**src/rtl/my_mod_pkg.sv**
```systemverilog
// Shared types for the my_mod accumulate/shift/logic unit: operand width,
// opcode enum and the result bundle carried down the output pipeline.
package my_mod_pkg;

   localparam int unsigned WIDTH = 9;

   typedef enum logic [2:0] {
      OP_LOAD = 3'd0,
      OP_ADD  = 3'd1,
      OP_SUB  = 3'd2,
      OP_SHL  = 3'd3,
      OP_SHR  = 3'd4,
      OP_SRA  = 3'd5,
      OP_XOR  = 3'd6,
      OP_XNOR = 3'd7
   } op_e;

   typedef struct packed {
      logic [WIDTH-1:0] data;
      logic             carry;
      logic             zero;
      logic             parity;
   } result_t;

   // Idle/reset contents of a stage: zero data, so the zero flag reads 1.
   localparam result_t RESULT_IDLE = '{data: '0, carry: 1'b0, zero: 1'b1, parity: 1'b0};

   function automatic result_t mk_result(input logic [WIDTH-1:0] data, input logic carry);
      result_t res;
      res.data   = data;
      res.carry  = carry;
      res.zero   = ~|data;
      res.parity = ^data;
      return res;
   endfunction

endpackage

```
**src/rtl/my_mod_pipe.sv**
```systemverilog
// Output pipeline: DEPTH stages of result_t plus valid, all advancing together
// on a common enable so a stalled output freezes every stage.
module my_mod_pipe
   import my_mod_pkg::*;
#(
   parameter int unsigned DEPTH = 2
) (
   input  logic    clk,
   input  logic    rst,
   input  logic    i_en,
   input  logic    i_valid,
   input  result_t i_data,
   output logic    o_valid,
   output result_t o_data
);

   logic    r_valid [DEPTH];
   result_t r_data  [DEPTH];

   always_ff @(posedge clk or posedge rst) begin
      if (rst) begin
         for (int unsigned i = 0; i < DEPTH; i++) begin
            r_valid[i] <= 1'b0;
            r_data[i]  <= RESULT_IDLE;
         end
      end else if (i_en) begin
         r_valid[0] <= i_valid;
         r_data[0]  <= i_data;
         for (int unsigned i = 1; i < DEPTH; i++) begin
            r_valid[i] <= r_valid[i-1];
            r_data[i]  <= r_data[i-1];
         end
      end
   end

   assign o_valid = r_valid[DEPTH-1];
   assign o_data  = r_data[DEPTH-1];

endmodule

```
**src/rtl/my_mod.sv**
```systemverilog
// 9-bit accumulate/shift/logic unit: accumulator + ALU with valid/ready input,
// results delivered through a Y-stage backpressured output pipeline.
module my_mod
   import my_mod_pkg::*;
#(
   parameter int unsigned X = 1,
   parameter int unsigned Y = 2
) (
   input  logic             clk,
   input  logic             rst,
   input  logic             in_valid,
   output logic             in_ready,
   input  logic [2:0]       op,
   input  logic [WIDTH-1:0] foo,
   input  logic             out_ready,
   output logic             out_valid,
   output logic [WIDTH-1:0] x,
   output logic             carry,
   output logic             zero,
   output logic             parity
);

   logic [WIDTH-1:0] r_acc;
   logic             w_stall;
   logic             w_accept;
   logic [WIDTH:0]   w_wide;
   logic [WIDTH-1:0] w_data;
   logic             w_carry;
   result_t          w_res;
   result_t          w_pipe_in;
   result_t          w_pipe_out;

   assign w_stall  = out_valid & ~out_ready;
   assign in_ready = ~w_stall;
   assign w_accept = in_valid & in_ready;

   always_comb begin
      w_wide  = '0;
      w_data  = '0;
      w_carry = 1'b0;
      case (op_e'(op))
         OP_LOAD: w_data = foo;
         OP_ADD: begin
            w_wide  = {1'b0, r_acc} + {1'b0, foo};
            w_data  = w_wide[WIDTH-1:0];
            w_carry = w_wide[WIDTH];
         end
         OP_SUB: begin
            // Bit WIDTH of the widened difference is the borrow.
            w_wide  = {1'b0, r_acc} - {1'b0, foo};
            w_data  = w_wide[WIDTH-1:0];
            w_carry = w_wide[WIDTH];
         end
         OP_SHL:  w_data = r_acc << X;
         OP_SHR:  w_data = r_acc >> X;
         OP_SRA:  w_data = $signed(r_acc) >>> X;
         OP_XOR:  w_data = r_acc ^ foo;
         OP_XNOR: w_data = ~(r_acc ^ foo);
         default: w_data = '0;
      endcase
      w_res = mk_result(w_data, w_carry);
   end

   always_ff @(posedge clk or posedge rst) begin
      if (rst) begin
         r_acc <= '0;
      end else if (w_accept) begin
         r_acc <= w_res.data;
      end
   end

   assign w_pipe_in = w_accept ? w_res : RESULT_IDLE;

   my_mod_pipe #(
      .DEPTH(Y)
   ) u_pipe (
      .clk     (clk),
      .rst     (rst),
      .i_en    (~w_stall),
      .i_valid (w_accept),
      .i_data  (w_pipe_in),
      .o_valid (out_valid),
      .o_data  (w_pipe_out)
   );

   assign x      = w_pipe_out.data;
   assign carry  = w_pipe_out.carry;
   assign zero   = w_pipe_out.zero;
   assign parity = w_pipe_out.parity;

endmodule

```
**config.mk**
```make
export PLATFORM = asap7
export DESIGN_NAME = my_mod
export DESIGN_NICKNAME = d
export VERILOG_FILES = /design/src/rtl/my_mod_pkg.sv /design/src/rtl/my_mod_pipe.sv /design/src/rtl/my_mod.sv
export SDC_FILE = /design/constraint.sdc
export NUM_CORES = 1
export LEC_CHECK = 0
export ABC_CLOCK_PERIOD_IN_PS = 560
export BUFFER_PORTS_ARGS = -buffer_cell BUFx4_ASAP7_75t_R
export CORE_MARGIN = 1
export CORE_UTILIZATION = 65
export CORNER = BC
export CTS_CLUSTER_SIZE = 12
export DETAILED_ROUTE_END_ITERATION = 7
export PLACE_DENSITY = 0.87
export SETUP_SLACK_MARGIN = 30.0
export SYNTH_ARGS = -nofsm -noshare
export SYNTH_HDL_FRONTEND = slang
export SYNTH_SLANG_ARGS = --single-unit
```
**constraint.sdc**
```tcl
# times in ps, capacitances in fF
create_clock -name clk -period 560 [get_ports clk]
set_input_delay 56 -clock clk [delete_from_list [all_inputs] [get_ports clk]]
set_output_delay 56 -clock clk [all_outputs]
set_load 2 [all_outputs]
```
**asap7_excerpts/config.mk**
```make
# From asap7/config.mk (excerpt)
# The design's config.mk overrides what is set with ?=.
export DONT_USE_CELLS          = *x1p*_ASAP7* *xp*_ASAP7*
export DONT_USE_CELLS          += SDF* ICG*
export PLACE_DENSITY ?= 0.60
export MIN_ROUTING_LAYER       ?= M2
export MIN_CLK_ROUTING_LAYER   ?= M4
export MAX_ROUTING_LAYER       ?= M7
```
**asap7_excerpts/tech.lef**
```lef
# From asap7/lef/asap7_tech_1x_201209.lef (excerpt)
LAYER M1
  TYPE ROUTING ;
  DIRECTION VERTICAL ;
  PITCH 0.036 ;
  WIDTH 0.018 ;
END M1
LAYER M2
  TYPE ROUTING ;
  DIRECTION HORIZONTAL ;
  WIDTH 0.018 ;
  PITCH 0.045 0.036 ;
END M2
LAYER M3
  TYPE ROUTING ;
  DIRECTION VERTICAL ;
  PITCH 0.036 ;
  WIDTH 0.018 ;
END M3
LAYER M4
  TYPE ROUTING ;
  DIRECTION HORIZONTAL ;
  PITCH 0.048 ;
  WIDTH 0.024 ;
END M4
LAYER M5
  TYPE ROUTING ;
  DIRECTION VERTICAL ;
  PITCH 0.048 ;
  WIDTH 0.024 ;
END M5
LAYER M6
  TYPE ROUTING ;
  DIRECTION HORIZONTAL ;
  PITCH 0.064 ;
  WIDTH 0.032 ;
END M6
LAYER M7
  TYPE ROUTING ;
  DIRECTION VERTICAL ;
  PITCH 0.064 ;
  WIDTH 0.032 ;
  TYPE ROUTING ;
  DIRECTION VERTICAL ;
END M7
# From asap7/lef/asap7sc7p5t_28_R_1x_220121a.lef (excerpt)
SITE asap7sc7p5t
  CLASS CORE ;
  SIZE 0.054 BY 0.270 ;
END asap7sc7p5t
```
**asap7_excerpts/setRC.tcl**
```tcl
# From asap7/setRC.tcl (excerpt)
# Resistance in kohm and capacitance in fF, per um of wire. Final timing uses extracted values instead.
set_layer_rc -layer M2 -resistance 4.62311E-02 -capacitance 1.84542E-01
set_layer_rc -layer M3 -resistance 3.63251E-02 -capacitance 1.53955E-01
set_layer_rc -layer M4 -resistance 2.03083E-02 -capacitance 1.89434E-01
set_layer_rc -layer M5 -resistance 1.93005E-02 -capacitance 1.71593E-01
set_layer_rc -layer M6 -resistance 1.18619E-02 -capacitance 1.76146E-01
set_layer_rc -layer M7 -resistance 1.25311E-02 -capacitance 1.47030E-01
set_wire_rc -signal -resistance 3.23151E-02 -capacitance 1.73323E-01
set_wire_rc -clock -resistance 5.13971E-02 -capacitance 1.44549E-01
```
**asap7_excerpts/cells.lib**
```liberty
/* Excerpt of the cell library that the flow read, with its values unchanged. It holds, for a
   selection of cell families, the type with the most instances after synthesis of run 1. It also
   covers part of the worst setup path after layout of run 1. Delay tables are given for some arcs
   of that path. Of an arc's conditions, only those that set its delay on the path are kept. Further
   tables are examples, with their first few index points only. All files have the units and
   conditions of the first. Other cells, attributes and tables are omitted. */
/* asap7/lib/NLDM/asap7sc7p5t_INVBUF_RVT_FF_nldm_220122.lib.gz */
library (asap7sc7p5t_INVBUF_RVT_FF_nldm_211120) {
  delay_model : table_lookup;
  capacitive_load_unit (1,ff);
  leakage_power_unit : "1pW";
  time_unit : "1ps";
  voltage_unit : "1V";
  input_threshold_pct_fall : 50;
  input_threshold_pct_rise : 50;
  nom_temperature : 0;
  nom_voltage : 0.77;
  output_threshold_pct_fall : 50;
  output_threshold_pct_rise : 50;
  slew_lower_threshold_pct_fall : 10;
  slew_lower_threshold_pct_rise : 10;
  slew_upper_threshold_pct_fall : 90;
  slew_upper_threshold_pct_rise : 90;
  operating_conditions (PVT_0P77V_0C) {
    process : 1;
    temperature : 0;
    voltage : 0.77;
  }
  lu_table_template (delay_template_7x7_x1) {
    variable_1 : input_net_transition;
    variable_2 : total_output_net_capacitance;
  }
  cell (INVx1_ASAP7_75t_R) {
    area : 0.04374;
    leakage_power () {
      value : 32.6162;
    }
    pin (Y) {
      direction : output;
      function : "!A";
      timing () {
        related_pin : "A";
        timing_sense : negative_unate;
        timing_type : combinational;
        cell_fall (delay_template_7x7_x1) {
          index_1 ("5, 10, 20, 40, 80, 160, 320");
          index_2 ("0.72, 1.44, 2.88, 5.76, 11.52, 23.04, 46.08");
          values ( \
            "4.69356, 6.37879, 9.72935, 16.3992, 29.7051, 56.2699, 109.458", \
            "5.91043, 7.93671, 11.3697, 17.9746, 31.2557, 57.8164, 110.967", \
            "7.4414, 10.1602, 14.3589, 21.2492, 34.4354, 61.0358, 114.182", \
            "9.35102, 13.0167, 18.6943, 27.2499, 40.9069, 67.4718, 120.526", \
            "11.6061, 16.525, 24.021, 35.6269, 53.035, 80.1167, 133.667", \
            "14.0438, 20.6049, 30.6629, 45.8437, 69.4384, 104.651, 159.314", \
            "15.9662, 24.7547, 38.2493, 58.9832, 90.5531, 137.12, 207.424" \
          );
        }
      }
    }
    pin (A) {
      direction : input;
      capacitance : 0.683716;
    }
  }
}
/* asap7/lib/NLDM/asap7sc7p5t_OA_RVT_FF_nldm_211120.lib.gz */
library (asap7sc7p5t_OA_RVT_FF_nldm_211120) {
  lu_table_template (delay_template_7x7_x1) {
    variable_1 : input_net_transition;
    variable_2 : total_output_net_capacitance;
  }
  cell (OA211x2_ASAP7_75t_R) {
    area : 0.11664;
    pin (Y) {
      direction : output;
      function : "(A1 * B * C) + (A2 * B * C)";
      timing () {
        related_pin : "B";
        timing_sense : positive_unate;
        timing_type : combinational;
        when : "(A1 * A2 * C)";
        cell_fall (delay_template_7x7_x1) {
          index_1 ("5, 10, 20, 40, 80, 160, 320");
          index_2 ("1.44, 2.88, 5.76, 11.52, 23.04, 46.08, 92.16");
          values ( \
            "25.5709, 28.4498, 33.0229, 40.6906, 54.6497, 81.6411, 135.344", \
            "27.1545, 30.0301, 34.6137, 42.2793, 56.2518, 83.2508, 136.919", \
            "30.2822, 33.1619, 37.7473, 45.4664, 59.4371, 86.4662, 140.152", \
            "37.2423, 40.0897, 44.6696, 52.339, 66.1468, 93.1346, 146.809", \
            "48.6831, 51.7503, 56.5542, 64.3494, 78.3568, 105.297, 158.872", \
            "65.2794, 68.6959, 73.9071, 82.1731, 96.3258, 123.216, 176.919", \
            "90.0987, 93.9446, 99.7867, 108.586, 123.282, 150.49, 204.032" \
          );
        }
      }
    }
    pin (A1) {
      direction : input;
      capacitance : 0.541166;
    }
    pin (A2) {
      direction : input;
      capacitance : 0.570419;
    }
    pin (B) {
      direction : input;
      capacitance : 0.437017;
    }
    pin (C) {
      direction : input;
      capacitance : 0.447261;
    }
  }
  cell (OA21x2_ASAP7_75t_R) {
    area : 0.10206;
    leakage_power () {
      value : 118.393;
    }
    pin (Y) {
      direction : output;
      function : "(A1 * B) + (A2 * B)";
    }
    pin (A1) {
      direction : input;
      capacitance : 0.618357;
    }
    pin (A2) {
      direction : input;
      capacitance : 0.64849;
    }
    pin (B) {
      direction : input;
      capacitance : 0.636321;
    }
  }
}
/* asap7/lib/NLDM/asap7sc7p5t_SIMPLE_RVT_FF_nldm_211120.lib.gz */
library (asap7sc7p5t_SIMPLE_RVT_FF_nldm_250407) {
  lu_table_template (delay_template_7x7) {
    variable_1 : input_net_transition;
    variable_2 : total_output_net_capacitance;
  }
  power_lut_template (power_template_7x7) {
    variable_1 : input_transition_time;
    variable_2 : total_output_net_capacitance;
  }
  cell (MAJx2_ASAP7_75t_R) {
    area : 0.13122;
    pin (Y) {
      direction : output;
      function : "(A * B) + (A * C) + (B * C)";
      timing () {
        related_pin : "C";
        timing_sense : positive_unate;
        timing_type : combinational;
        when : "(!A * B)";
        cell_fall (delay_template_7x7) {
          index_1 ("5, 10, 20, 40, 80, 160, 320");
          index_2 ("1.44, 2.88, 5.76, 11.52, 23.04, 46.08, 92.16");
          values ( \
            "19.4787, 22.0238, 26.22, 33.548, 47.25, 74.1126, 127.639", \
            "20.8327, 23.3755, 27.5774, 34.9111, 48.6112, 75.4806, 129.027", \
            "23.2751, 25.8125, 30.0167, 37.3536, 51.0621, 77.9285, 131.46", \
            "27.2151, 29.8201, 34.1, 41.498, 55.2253, 82.0925, 135.631", \
            "32.8908, 35.6421, 40.0452, 47.5941, 61.4261, 88.3516, 141.877", \
            "41.1653, 44.1324, 48.7748, 56.5461, 70.5465, 97.4658, 151.056", \
            "53.8078, 57.1327, 62.2559, 70.4565, 84.713, 111.675, 165.274" \
          );
        }
      }
    }
    pin (A) {
      direction : input;
      capacitance : 0.660089;
    }
    pin (B) {
      direction : input;
      capacitance : 1.2507;
    }
    pin (C) {
      direction : input;
      capacitance : 1.07706;
    }
  }
  cell (NAND2x1_ASAP7_75t_R) {
    area : 0.08748;
    cell_leakage_power : 73.0228;
    leakage_power () {
      value : 73.0228;
    }
    pin (Y) {
      direction : output;
      function : "(!A) + (!B)";
      internal_power () {
        related_pin : "B";
        rise_power (power_template_7x7) {
          index_1 ("5, 10, 20");
          index_2 ("0.72, 1.44");
          values ( \
            "0.258992, 0.283162", \
            "0.236216, 0.257186", \
            "0.228164, 0.240709" \
          );
        }
      }
    }
    pin (A) {
      direction : input;
      capacitance : 1.07898;
    }
    pin (B) {
      direction : input;
      capacitance : 1.08055;
    }
  }
}
/* asap7/lib/NLDM/asap7sc7p5t_SEQ_RVT_FF_nldm_220123.lib */
library (asap7sc7p5t_SEQ_RVT_FF_nldm_220123) {
  power_lut_template (passive_power_template_7x1) {
    variable_1 : input_transition_time;
  }
  cell (DFFASRHQNx1_ASAP7_75t_R) {
    area : 0.37908;
    leakage_power () {
      value : 190.671;
    }
    pin (QN) {
      direction : output;
      function : "IQN";
    }
    pin (CLK) {
      direction : input;
      capacitance : 0.503152;
      internal_power () {
        when : "(!D * !RESETN * !SETN * !QN)";
        rise_power (passive_power_template_7x1) {
          index_1 ("5, 10, 20");
          values ( \
            "0.3345, 0.32966, 0.324972" \
          );
        }
      }
    }
    pin (D) {
      direction : input;
      capacitance : 0.623429;
    }
    pin (RESETN) {
      direction : input;
      capacitance : 0.802909;
    }
    pin (SETN) {
      direction : input;
      capacitance : 1.16446;
    }
    ff (IQN,IQNN) {
      clear : "!SETN";
      clocked_on : "CLK";
      next_state : "!D";
      preset : "!RESETN";
    }
  }
}
```
======== After elaboration in Yosys (flattened, before gate mapping) ========
Index checks and enable logic that the tools add are counted.
storage, ports and cells
  flip-flop bits (word level) ............. 35
  input port bits ......................... 16
  output and inout port bits .............. 14
  logic and storage cells ................. 33
operators by class
  add/subtract/negate cells ............... 2
  eq/ne operators ......................... 7
  muxes and demuxes ....................... 3
  bitwise logic cells ..................... 6
  reduce and logical (&&, ||, !) cells .... 4
operator list
  operator              number
  $pmux W9 S8           1
  $eq A3 B3 Y1 const B  4
  $mux W12              1
  $add A9 B9 Y10        1
  $sub A9 B9 Y10        1
  $not A9 Y9            1
  $reduce_or A9 Y1      1
  $reduce_xor A9 Y1     1
  $xor A9 B9 Y9         1
  $eq A3 B2 Y1 const B  2
  $eq A3 B1 Y1 const B  1
  $logic_not A3 Y1      1
  $and A1 B1 Y1         2
  $not A1 Y1            2
  $pmux W1 S2           1
  $logic_not A1 Y1      1

======== Depth between registers and ports, before layout ========
Gate-level depths: netlist of run 1.
  depth in word-level cells ............... 6
  depth in mapped cells ................... 14
  depth with buffers taken out ............ 13

======== Cells and area by module ========
A second synthesis of run 1 with hierarchy kept.
second synthesis, totals
  cell total of the unflattened synthesis .. 381
  area, all modules ....................... 48.901 um^2
by module, submodules not included
  module       times used  cells an instance  area each (um^2)
  my_mod       1           270                31.609
  my_mod_pipe  1           111                17.292

======== Worst setup path after synthesis of run 1 ========
No wires, ideal clock.
  kind .................................... reg2reg
  from .................................... reg r_acc[0]
  to ...................................... reg u_pipe.r_data[12] (netlist name)
  setup time .............................. 15.5 ps
  arrival time ............................ 342.7 ps
  data required time ...................... 544.5 ps
  slack ................................... 201.8 ps
  cell stages (with the launch flop) ...... 15
  buffers on the path ..................... 1
  period minus slack after synthesis ...... 358.2 ps
  cell sequence ........................... DFFASRHQNx1 AND2x2 FAx1 INVx1 MAJx2 OA21x2 OA222x2 OA211x2 BUFx2 XOR2x2 XOR2x2 OA211x2 OR4x1 XOR2x2 OAI22x1
on the way
  cells in the longest elaborated chain, start to end .. 5
RTL lines
  what                                                                    RTL line           text
  from (decl)                                                             my_mod.sv:23       logic [WIDTH-1:0] r_acc;
  from (signal assigned)                                                  my_mod.sv:68       r_acc <= w_res.data;
  parallel branches: the longest is 2 deep, another holds $sub A9 B9 Y10  n/a
  $pmux W9 S8 *                                                           my_mod.sv:41       case (op_e'(op))
  $reduce_xor A9 Y1 *                                                     my_mod_pkg.sv:33   res.parity = ^data;
  $mux W12 *                                                              my_mod.sv:72       assign w_pipe_in = w_accept ? w_res : RESULT_IDLE;
  to (signal, indexed assignment)                                         my_mod_pipe.sv:31  r_data[i] <= r_data[i-1];
  to (decl)                                                               my_mod_pipe.sv:18  result_t r_data [DEPTH];
Every way passes the cells marked *.
A chain may end at the register's enable or synchronous reset.

======== Worst setup path after layout of run 1 ========
  from .................................... reg r_acc[1]
  to ...................................... reg u_pipe.r_data[12] (netlist name)
The elaborated chain is that of the path after synthesis.

======== The excerpt's cells in the synthesized netlist of run 1 ========
instances and area
  library cell                   number  total area (um^2)
  INVx1                          38      1.662
  NAND2x1                        37      3.237
  DFFASRHQNx1                    35      13.268
  OA21x2                         29      2.960
  OA211x2                        14      1.633
  MAJx2                          12      1.575
  types not in the excerpt (33)  200     22.512
  all cells                      365     46.846

======== Slew, load and delay along the final worst setup path of run 1 ========
With extracted wires. A load is pins plus wire; the timer also models wire resistance, so a delay can differ from the table's value at that load.
launch
  kind .................................... reg2reg
  clock arrival at the launching flip-flop .. 36.7 ps
arcs
  library cell  arc        edges         input wire delay (ps)  input transition (ps)  fanout  load (fF)  arc delay (ps)
  DFFASRHQNx1   CLK -> QN  rise -> fall  0.0                    22.8                   10      9.89       71.7
  FAx1          B -> CON   fall -> rise  0.7                    64.0                   3       3.23       45.3
  INVx1         A -> Y     rise -> fall  0.3                    60.0                   1       1.15       13.0
  MAJx2         C -> Y     fall -> fall  0.0                    17.2                   2       1.33       22.4
  OA21x2        A2 -> Y    fall -> fall  0.1                    10.1                   1       0.73       17.1
  OA222x2       B1 -> Y    fall -> fall  0.1                    6.2                    1       0.54       20.1
  OA211x2       B -> Y     fall -> fall  0.0                    8.3                    4       5.04       32.6
  XOR2x2        B -> Y     fall -> rise  0.8                    21.3                   2       2.84       31.1
  XOR2x2        A -> Y     rise -> fall  0.2                    13.2                   2       1.23       20.9
  OA211x2       C -> Y     fall -> fall  0.1                    7.9                    1       0.68       26.5
  OR4x1         B -> Y     fall -> fall  0.0                    9.2                    1       1.21       26.5
  XOR2x2        B -> Y     fall -> fall  0.1                    12.5                   1       1.42       20.5
  OAI22x1       B2 -> Y    fall -> rise  0.2                    8.8                    1       0.94       10.8
end of the path
  arrival time ............................ 397.6 ps
  data required time ...................... 583.6 ps
  slack ................................... 186.0 ps

==> summary.md, run 1 <==
| Metric | Value |
|---|---|
| Post-CTS Hold Buffers | `0` |
| Fin worst setup slack | `around 190 ps` |
| Remaining DRCs | `0` |
| Hold WC Path Type | `reg -> reg` |
| Initial DRC count | `between 100 and 150` |
| All-layer global routing usage | `roughly 10%` |
| Ant. Diodes | `0` |
| Worst slew pin tran | `about 220 ps` |
| Top Family by Delay on Critical Path | `compound AO/OA/AOI/OAI gates` |
| Rows | `31` |
| CTS root buf | `BUFx2` |
| P_sw | `approximately 220 uW` |
| DRT Wirelength | `approximately 900 um` |
| Crit path from | `r_acc[1]$_DFFE_PP0P_` |
| Chip height | `between 10 and 15 um` |
| Fraction of layout cells with a size suffix above 1 | `about two fifths` |
| Adder-cell share of the synthesized area | `roughly 4.2%` |
| FF-to-FF Start | `r_acc[1]$_DFFE_PP0P_` |
| Switching Fraction | `between 30 and 40%` |
| Yosys cell types | `39` |
| Fillers | `about 370` |
| Htree depth | `2` |
| Peak supply drop | `about 2.5 mV` |
| Crit path DAT | `around 400 ps` |
| Int Pwr | `between 300 and 400 uW` |
| Max cap viols | `0` |
| Vias in the first global route | `approximately 3.1k` |
| IO buf count | `29` |
| ANT nets after route | `0` |
| Max Root-Sink Buffers | `2` |
| Global-route wire length before repair | `approximately 1.5 mm` |
| WL/cell | `1.87 um` |
| Yosys top cell area share | `between 20% and 30%` |
| Setup TNS | `0 ps` |
| Final period util | `about two thirds` |
| Post-Syn Area per Cell | `0.128 sq um` |
| P&R area growth vs syn | `10.3%` |
| Largest family of logic cells by synthesized area | `compound AO/OA/AOI/OAI gates` |
| Largest stage delay, worst path | `about 72 ps` |
| Vias per std cell | `7.36` |
| CP endpoint kind | `flop` |
| Status | `completed` |
| Hold Fails Final Rpt | `0` |
| Sequential element share of the synthesized area | `~28%` |
| Mapped cell area | `46.8 sq um` |
| Req. time, crit path | `approximately 580 ps` |
| Leak pwr | `between 0.02 and 0.03 uW` |
| Critical path, cell by cell | `FAx1 > INVx1 > MAJx2 > OA21x2 > OA222x2 > OA211x2 > XOR2x2 > XOR2x2 > OA211x2 > OR4x1 > XOR2x2 > OAI22x1` |
| Largest cells by area after synthesis | `DFFASRHQNx1 28%, NAND2x1 6.9%, OA21x2 6.3%` |
| Max Fclk | `approximately 2700 MHz` |
| PD cells | `~11000 nW/um^2` |
| Slew headroom | `a little under a third` |
| Post-synthesis cell count | `between 300 and 400` |
| Yosys warns | `1` |
| Postcts setup bufs | `0` |
| Most used cell, CP | `XOR2x2` |
| Slowest CP cell | `DFFASRHQNx1` |
| Critical path peak fanout | `10` |
| Clk network pwr share | `between 10% and 20%` |
| Ports | `30` |
| GRT overflow | `0` |
| CTS tree | `done` |
| Leading area contributor after synthesis | `DFFASRHQNx1` |
| Worst path bufs/invs | `1` |
| Worst hold start | `u_pipe.r_data[20]$_DFFE_PP0N_` |
| List of most frequent post-synthesis cells | `38 x INVx1, 37 x NAND2x1, 35 x DFFASRHQNx1` |
| Nets | `around 420` |
| Most frequent cell after synthesis | `INVx1` |
| Crit path time final | `around 370 ps` |
| Core area | `70.5 sq um` |
| Via count | `~3.5k` |
| DR pass1 iterations | `4` |
| Simple-gate share of the synthesized area | `19.8%` |
| Slew Limit Fails | `0` |
| Compound-Gate Fraction of Synth Area | `between 20% and 30%` |
| Dpl ws | `between 150 and 200 ps` |
| Worst-Skew Late Latency | `38 ps` |
| Sequential Power Share | `roughly a quarter` |
| RSZ-0062 raised after global routing | `false` |
| CTS sink cnt | `35` |
| Die area | `110 sq um` |
| Reg clk slew, reported paths | `23 ps` |
| CTS Buf Count | `5` |
| CTS resizes | `0` |
| Async set-reset flop share out of synthesis | `100%` |
| Die width | `10.5 um` |
| Kind of start point of the critical path | `flop` |
| DPL Wire Length | `between 600 and 700 um` |
| Setup skew after layout | `~3.4 ps` |
| Largest net degree at the start of global routing | `36` |
| Final setup fails | `0` |
| Gp weighted congestion | `between 0.5 and 0.6` |
| Worst-case hold slack | `39.5 ps` |
| Pwr Total | `around 560 uW` |
| Final core occ | `between 70% and 80%` |
| Initial core utilization | `66.4%` |
| WS Path Type | `reg -> reg` |
| Yosys reg bits | `35` |
| XOR/XNOR Fraction of Synth Area | `under 10%` |
| Post-synth top flop | `DFFASRHQNx1` |
| Combinational power share | `~63%` |
==> kinds of logic (layout without fill, tap and decap cells) <==
| logic type | Yosys count | after routing |
|---|---|---|
| simple gates | 103 | 103 |
| other cells | 1 | 35 |
| xor+xnor | 27 | 27 |
| buf+inv | 71 | 79 |
| flops | 35 | 35 |
| fa+ha+maj | 14 | 14 |
| compound gates | 114 | 114 |
==> registers in the layout, indices dropped and copies added (netlist names) <==
register / cells
u_pipe.o_valid: 1
u_pipe.o_data: 12
u_pipe.r_data: 12
r_acc: 9
u_pipe.r_valid: 1
==> power by group through the flow <==
stage	Combinational, uW	Sequential, uW	Clock (uW)
after floorplan	329	130	0
after global placement	341	146	0
after detailed placement	346	147	0
after CTS	347	144	64.9
after global routing	360	146	67.6
final	348	144	64.2
==> cell type report <==
type | count | area (sq um) | share of cell area [%]
sequential | 35 | 13.3 | 25.7
clock inverter | 1 | 0.0729 | 0.141
clock buffer | 7 | 0.773 | 1.50
inverter | 41 | 1.85 | 3.58
tap | 62 | 1.81 | 3.50
timing repair buffer | 30 | 3.05 | 5.90
multi-input combinational | 258 | 29.3 | 56.8
tie | 35 | 1.53 | 2.96
==> worst paths after layout <==
path	slack [ps]	cells after the start	to
hold reg to reg	40	1	u_pipe.r_data[20]$_DFFE_PP0N_
min in group asynchronous	72	2	u_pipe.o_data[11]$_DFFE_PP0N_
max in group asynchronous	415	2	u_pipe.r_data[13]$_DFFE_PP1N_
setup / recovery	186	12	u_pipe.r_data[12]$_DFFE_PP0N_
hold / removal	40	1	u_pipe.r_data[20]$_DFFE_PP0N_
setup reg to reg	186	12	u_pipe.r_data[12]$_DFFE_PP0N_
==> per-stage QoR <==
stage,cells,area [sq um]
finish,469,51.7
floorplan,399,48.3
global route,469,51.7
detailed placement,461,50.8
global placement,461,50.8
CTS,469,51.7
==> layer usage <==
| metal | global-route usage (%) | wire [um] | up-vias |
|---|---|---|---|
| M7 | 0 | 0 | - |
| M6 | 0 | 0 | 0 |
| M5 | 1.30 | 16 | 0 |
| M4 | 2.28 | 83 | 22 |
| M3 | 21.8 | 465 | 232 |
| M2 | 23.0 | 312 | 1905 |
| M1 | - | - | 1295 |
==> placed cells by master (no fill, tap or decap), types with 2 or more instances in the layout <==
cell type / synthesis / routed
AO22x1: 9 / 9
INVx3: 1 / 2
OAI21x1: 10 / 10
AOI21x1: 3 / 3
XOR2x2: 8 / 8
TIEHIx1: 1 / 35
OA211x2: 14 / 14
OR3x1: 10 / 10
DFFASRHQNx1: 35 / 35
INVx2: 2 / 2
AOI22x1: 6 / 6
AO21x1: 16 / 16
OA22x2: 3 / 3
AO221x1: 7 / 7
OR4x1: 6 / 6
OR2x2: 8 / 8
FAx1: 2 / 2
NOR2x1: 9 / 9
AND2x2: 23 / 23
INVx1: 38 / 38
XNOR2x2: 17 / 17
BUFx4: 0 / 29
NAND2x1: 37 / 37
XNOR2x1: 2 / 2
BUFx2: 23 / 5
OA222x2: 3 / 3
OAI22x1: 8 / 8
OA21x2: 29 / 29
AO32x1: 2 / 2
AND3x1: 7 / 7
MAJx2: 12 / 12
==> worst reg2reg max path: stages, from the launching register on <==
cell and delay [ps]:
DFFASRHQNx1 72, FAx1 46, INVx1 13, MAJx2 22, OA21x2 17, OA222x2 20
OA211x2 33, XOR2x2 32, XOR2x2 21, OA211x2 27, OR4x1 26, XOR2x2 21
OAI22x1 11
Power figures use the tool's default switching activity.
==> run 2, diff against run 1 <==
Settings changed: ABC_CLOCK_PERIOD_IN_PS 560 to 330, CORE_UTILIZATION 65 to 55, PLACE_DENSITY 0.87 to 0.79.
Clock period 560 ps to 330 ps, I/O delays scaled along.
==> run 2 against run 1 <==
  * The flow now finishes with violations (setup timing)
  * Cell count increased by 9.4%
  * Clock skew fell by 0.27 ps
  * Register-to-register slack got worse by 190 ps
  * Clock power rose by 56%
  * Routed wire length grew 9.1%
  * Combinational power rose by 98%
  * Worst setup slack worse by 190 ps
  * Critical endpoint unchanged
  * Largest cell class unchanged
==> summary.md, run 2 (same netlist as run 1, synthesis figures left out) <==
| Metric | Value |
|---|---|
| PD cells | `18300 nW/um^2 (+70%)` |
| Nets | `464 (+9.4%)` |
| Most common cell after layout, fill and taps aside | `BUFx3` |
| M4 Resource Use GR | `1.97% (-0.31 points)` |
| Kind of start point of the critical path | `flop` |
| CTS root buf | `BUFx2` |
| Setup skew after layout | `3.18 ps (-0.271 ps)` |
| WS Path Type | `reg -> reg` |
| M3 Usage GRT | `20.7% (-1.1 points)` |
| Crit path DAT | `361 ps (-37 ps)` |
| Status | `complete, but fails checks` |
| Vias per std cell | `7.06 (-4.1%)` |
| Initial core utilization | `57.3% (-9.2 points)` |
| DPL Wire Length | `761 um (+9.7%)` |
| Fraction of layout cells with a size suffix above 1 | `45.9% (+6.3 points)` |
| Commonest non-fill, non-tap cells in the layout | `39 x BUFx3, 38 x INVx1, 37 x NAND2x1, 35 x DFFASRHQNx1, 35 x TIEHIx1` |
| IO buf count | `29 (unchanged)` |
| Worst slew pin tran | `101 ps (-119 ps)` |
| Via count | `3622 (+4.9%)` |
| DRT Wirelength | `958 um (+9.1%)` |
| Busiest grt layer | `M2` |
| Failing checks | `setup timing` |
| M2 GRT Util | `22.5% (-0.45 points)` |
| Placed Instance Area | `54.2 sq um (+6.7%)` |
| Reg clk slew, reported paths | `25 ps (+2 ps)` |
| Pwr Total | `1020 uW (+82%)` |
| Leak pwr | `0.0315 uW (+10%)` |
| Final period util | `102% (+36 points)` |
| Die area | `126 sq um (+15%)` |
| CTS tree | `done` |
| CTS Buf Count | `5 (unchanged)` |
| Final core occ | `67.7% (-5.6 points)` |
| Hold Fails Final Rpt | `0 (unchanged)` |
| GRT overflow | `0 (unchanged)` |
| Post-route cell area | `55.4 sq um (+7.1%)` |
| Setup TNS | `-7.66 ps (-7.66 ps)` |
| CTS sink cnt | `35 (unchanged)` |
| Remaining DRCs | `0 (unchanged)` |
| ANT nets after route | `0 (unchanged)` |
| Peak supply drop | `4.02 mV (+61%)` |
| Hold WC Path Type | `in -> async` |
| Max Root-Sink Buffers | `2 (unchanged)` |
| Worst-case hold slack | `18.5 ps (-21.0 ps)` |
| Gp weighted congestion | `0.558 (-1.7%)` |
| Largest net degree at the start of global routing | `32 (-11%)` |
| Req. time, crit path | `353 ps (-230 ps)` |
| M4 WL | `79 um (-4.8%)` |
| Vias in the first global route | `3310 (+5.3%)` |
| CP endpoint kind | `flop` |
| Crit path time final | `338 ps (-36.4 ps)` |
| All-layer global routing usage | `9.63% (-0.37 points)` |
| M2 WL | `357 um (+14%)` |
| Max cap viols | `0 (unchanged)` |
| Slew headroom | `68.6% (+37 points)` |
| P&R area growth vs syn | `18.2%` |
| Final setup fails | `1 (+1)` |
| Rows | `33 (+6.5%)` |
| Fin worst setup slack | `-7.66 ps (-194 ps)` |
| Initial DRC count | `122 (+15%)` |
| Core area | `81.8 sq um (+16%)` |
| Chip height | `11.2 um (+7.0%)` |
| M3 wire length | `504 um (+8.4%)` |
| Worst-Skew Late Latency | `37 ps (about the same)` |
| Ports | `30 (unchanged)` |
| Ant. Diodes | `0 (unchanged)` |
| Die width | `11.2 um (+7.0%)` |
| Global-route wire length before repair | `1.58 mm (+8.4%)` |
| RSZ-0062 raised after global routing | `true` |
| Slew Limit Fails | `0 (unchanged)` |
| WL/cell | `1.87 um (-0.25%)` |
| Htree depth | `2 (unchanged)` |
| Max Fclk | `2960 MHz (+11%)` |
| Critical path peak fanout | `3 (-7)` |
| DR pass1 iterations | `4 (unchanged)` |
-- run 2: cell count changes in the layout (fill, tap and decap cells not counted), sizes merged --
cell  delta
BUF     +41
INV      -1
-- run 2: metrics by stage --
| stage | cells | setup WS [ps] |
|---|---|---|
| after global placement | 501 | -3.33 |
| after detailed placement | 501 | -7.66 |
| after floorplan | 399 | -22.7 |
| after CTS | 512 | -7.56 |
| after global routing | 513 | -15.3 |
| final | 513 | -7.66 |
-- run 2: worst paths after layout --
check	from	cells past startpoint	endpoint	slack [ps]
worst max-delay path	r_acc[0]$_DFFE_PP0P_	13	u_pipe.r_data[12]$_DFFE_PP0N_	-8
worst min-delay path	rst	2	u_pipe.r_data[23]$_DFFE_PP0N_	18
worst max register to register	r_acc[0]$_DFFE_PP0P_	13	u_pipe.r_data[12]$_DFFE_PP0N_	-8
worst min register to register	u_pipe.r_data[20]$_DFFE_PP0N_	1	u_pipe.r_data[20]$_DFFE_PP0N_	39
max in group asynchronous	rst	3	r_acc[0]$_DFFE_PP0P_	244
min in group clk	out_ready	3	u_pipe.r_data[13]$_DFFE_PP1N_	23
-- run 2: layout make-up --
type                       instances  area (sq um)
multi-input combinational        258          29.4
fill                             437          26.4
sequential                        35          13.3
timing repair buffer              70          6.66
tap                               66          1.92
inverter                          41          1.85
tie                               35          1.53
clock buffer                       8         0.744
-- run 2: what timing repair did --
item | 4_1_cts | 5_1_grt
pin swaps | 16 | 4
endpoints found under the hold margin | 0 | 0
endpoints found under the setup margin | 2 | 3
hold buffers | 0 | 0
setup buffers | 3 | 1
cloned | 0 | 0
resized for setup | 4 | 0
-- run 2: layer usage --
| metal | part of all wire (%) | vias up |
|---|---|---|
| M2 | 37 | 2000 |
| M4 | 8.2 | 28 |
| M7 | 0 | - |
| M1 | - | 1375 |
| M6 | 0 | 0 |
| M5 | 1.8 | 0 |
| M3 | 53 | 219 |
-- run 2: worst max-delay path, cell delays in order (launching register included) --
cell,delay [ps]
DFFASRHQNx1,49
INVx1,11
AND2x2,18
FAx1,26
MAJx2,24
AO21x1,14
XNOR2x2,24
OA211x2,24
XOR2x2,28
XOR2x2,21
OA211x2,25
OR4x1,26
XOR2x2,21
OAI22x1,11
-- run 2: power breakdown --
part / switching [uW] / total [uW] / internal (uW)
Clock: 51.9 / 100 / 48.4
Sequential: 34.3 / 225 / 191
Combinational: 301 / 690 / 389
Total: 387 / 1020 / 629
==> run 3, diff against run 2 <==
Settings changed: CORE_UTILIZATION 55 to 45, PLACE_DENSITY 0.79 to 0.67.
==> run 3 against run 2 <==
  * Highest routed layer unchanged
  * Fmax grew 0.22%
  * Hold slack better by 7.2 ps
  * Count of clock-buffer cells in the layout stayed put
  * Routed wire length rose by 0.42%
  * First-iteration DRC count down 8.2%
  * Cell count grew 1.8%
  * Sequential power rose by 3%
  * Non-clock buffer count increased by 1
  * The flow still finishes with violations (setup timing)
==> summary.md, run 3 (same netlist as run 1, synthesis figures left out) <==
| Metric | Value |
|---|---|
| All-layer global routing usage | `7.89% (-1.7 points)` |
| Worst hold start | `out_ready` |
| Hold Fails Final Rpt | `0 (unchanged)` |
| CTS Buf Count | `5 (unchanged)` |
| Initial core utilization | `46.2% (-11 points)` |
| Critical path, cell by cell | `AND2x2 > FAx1 > BUFx3 > MAJx2 > AO221x1 > OA211x2 > OR2x2 > XNOR2x2 > AO21x2 > OA211x2 > OR4x1 > XOR2x2 > OAI22x1` |
| Switching Fraction | `37.9% (-0.26 points)` |
| Most common cell after layout, fill and taps aside | `BUFx3` |
| Dpl ws | `-8.78 ps (-1.12 ps)` |
| Hold WC Path Type | `in -> reg` |
| Core area | `101 sq um (+24%)` |
| Fraction of layout cells with a size suffix above 1 | `46.0% (+0.12 points)` |
| Final Non-Filler Cells | `522 (+1.8%)` |
| P_sw | `381 uW (-1.5%)` |
| Most used cell, CP | `OA211x2` |
| CP endpoint kind | `flop` |
| Int Pwr | `626 uW (-0.45%)` |
| Max Fclk | `2970 MHz (+0.22%)` |
| DRT Wirelength | `962 um (+0.42%)` |
| Max Root-Sink Buffers | `2 (unchanged)` |
| Fillers | `576 (+32%)` |
| Setup TNS | `-6.93 ps (+0.733 ps)` |
| Failing checks | `setup timing` |
| Final core occ | `54.9% (-13 points)` |
| Crit path DAT | `361 ps (about the same)` |
| Slew Limit Fails | `0 (unchanged)` |
| GRT overflow | `0 (unchanged)` |
| IO buf count | `29 (unchanged)` |
| Multi-input gate area | `29.4 sq um (unchanged)` |
| Worst-Skew Late Latency | `38 ps (about the same)` |
| CTS tree | `done` |
| Vias in the first global route | `3358 (+1.5%)` |
| Setup skew after layout | `3.24 ps (+0.0559 ps)` |
| Largest net degree at the start of global routing | `26 (-19%)` |
| Commonest non-fill, non-tap cells in the layout | `41 x BUFx3, 38 x INVx1, 37 x NAND2x1, 35 x DFFASRHQNx1, 35 x TIEHIx1` |
| Req. time, crit path | `354 ps (about the same)` |
| Ant. Diodes | `0 (unchanged)` |
| Final period util | `102% (-0.22 points)` |
| Vias per std cell | `6.79 (-3.9%)` |
| Placed Instance Area | `54.6 sq um (+0.65%)` |
| Final setup fails | `1 (unchanged)` |
| Leak pwr | `0.0315 uW (+0.12%)` |
| Sequential Power Share | `22.9% (+0.7 points)` |
| Max cap viols | `0 (unchanged)` |
| FF-to-FF Start | `r_acc[0]$_DFFE_PP0P_` |
| Via count | `3542 (-2.2%)` |
| Crit path time final | `337 ps (-0.733 ps)` |
| CTS root buf | `BUFx2` |
| Rows | `37 (+12%)` |
| Combinational power share | `66.9% (-1.0 points)` |
| WS Path Type | `reg -> reg` |
| Clk network pwr share | `10.2% (+0.3 points)` |
| Placed Instances | `511 (+2.0%)` |
| Nets | `465 (+0.22%)` |
| ANT nets after route | `0 (unchanged)` |
| Chip height | `12.2 um (+8.7%)` |
| Initial DRC count | `112 (-8.2%)` |
| Critical path peak fanout | `4 (+1)` |
| Reg clk slew, reported paths | `23 ps (-2 ps)` |
| Worst slew pin tran | `141 ps (+40.6 ps)` |
| Remaining DRCs | `0 (unchanged)` |
| CTS sink cnt | `35 (unchanged)` |
| DPL Wire Length | `777 um (+2.1%)` |
| Kind of start point of the critical path | `flop` |
| Die area | `149 sq um (+18%)` |
| Global-route wire length before repair | `1.55 mm (-1.9%)` |
| Post-route cell area | `55.7 sq um (+0.55%)` |
| RSZ-0062 raised after global routing | `true` |
| WL/cell | `1.84 um (-1.3%)` |
| Crit path from | `r_acc[0]$_DFFE_PP0P_` |
| Htree depth | `2 (unchanged)` |
| Ports | `30 (unchanged)` |
| Status | `complete, but fails checks` |
| DR pass1 iterations | `3 (-1)` |
| Die width | `12.2 um (+8.7%)` |
| Slew headroom | `55.9% (-13 points)` |
| Gp weighted congestion | `0.592 (+6.0%)` |
| Slowest CP cell | `DFFASRHQNx1` |
| Seq. cell area | `13.3 sq um (unchanged)` |
| P&R area growth vs syn | `18.9%` |
| PD cells | `18100 nW/um^2 (-1.4%)` |
| Fin worst setup slack | `-6.93 ps (+0.733 ps)` |
| Largest stage delay, worst path | `50 ps (about the same)` |
| Peak supply drop | `5.09 mV (+27%)` |
[run 3: repair_timing]
item	4_1_cts	5_1_grt
hold buffers	0	0
endpoints found under the setup margin	3	4
gates resized for setup	2	2
setup buffers	2	1
pin swaps	10	9
[run 3: worst paths after layout]
| kind | endpoint | slack (ps) | cells past startpoint |
|---|---|---|---|
| worst max-delay path | u_pipe.r_data[12]$_DFFE_PP0N_ | -7 | 13 |
| worst min-delay path | u_pipe.r_data[13]$_DFFE_PP1N_ | 26 | 3 |
| worst max register to register | u_pipe.r_data[12]$_DFFE_PP0N_ | -7 | 13 |
| worst min register to register | u_pipe.o_valid$_DFFE_PP0N_ | 39 | 1 |
| max in group asynchronous | r_acc[2]$_DFFE_PP0P_ | 228 | 3 |
| min in group asynchronous | u_pipe.o_data[7]$_DFFE_PP0N_ | 31 | 2 |
[run 3: final cells by class]
type                            instances  area share [%]
Clock buffer                            8            1.41
Inverter                               41            3.33
Multi-Input combinational cell        258            52.8
Sequential cell                        35            23.8
Tap cell                               74            3.88
Tie cell                               35            2.75
Timing Repair Buffer                   71            12.0
[run 3: routing by layer]
metal | GRT usage, % | vias up | share of wire (%) | routed length, um
M5 | 1.58 | 0 | 2.0 | 19
M7 | 0 | - | 0 | 0
M4 | 1.63 | 30 | 7.5 | 72
M3 | 17.1 | 161 | 52 | 502
M6 | 0 | 0 | 0 | 0
M2 | 17.9 | 1973 | 38 | 366
M1 | - | 1378 | - | -
[run 3: critical path: cells and delay by family, from the launching register on]
family | cells | cell delay, ps
adder cells (fa/ha/maj) | 2 | 36
AND/OR/NAND/NOR | 3 | 65
flip-flops | 1 | 50
buffers and inverters | 1 | 21
XOR/XNOR | 2 | 42
AO/OA/AOI/OAI | 5 | 108
[run 3: per-stage QoR]
| stage | hold slack [ps] | total power, uW |
|---|---|---|
| floorplan | 38.2 | 781 |
| global placement | 38.8 | 895 |
| detailed placement | 39.1 | 901 |
| CTS | 24.8 | 1010 |
| global route | 24.9 | 1040 |
| finish | 25.7 | 1010 |
[run 3: power groups by stage]
stage,combinational [uW],sequential [uW],clock [uW]
after global routing,698,234,108
after floorplan,561,220,0
after global placement,660,236,0
after CTS,671,232,103
after detailed placement,664,236,0
final,673,231,103
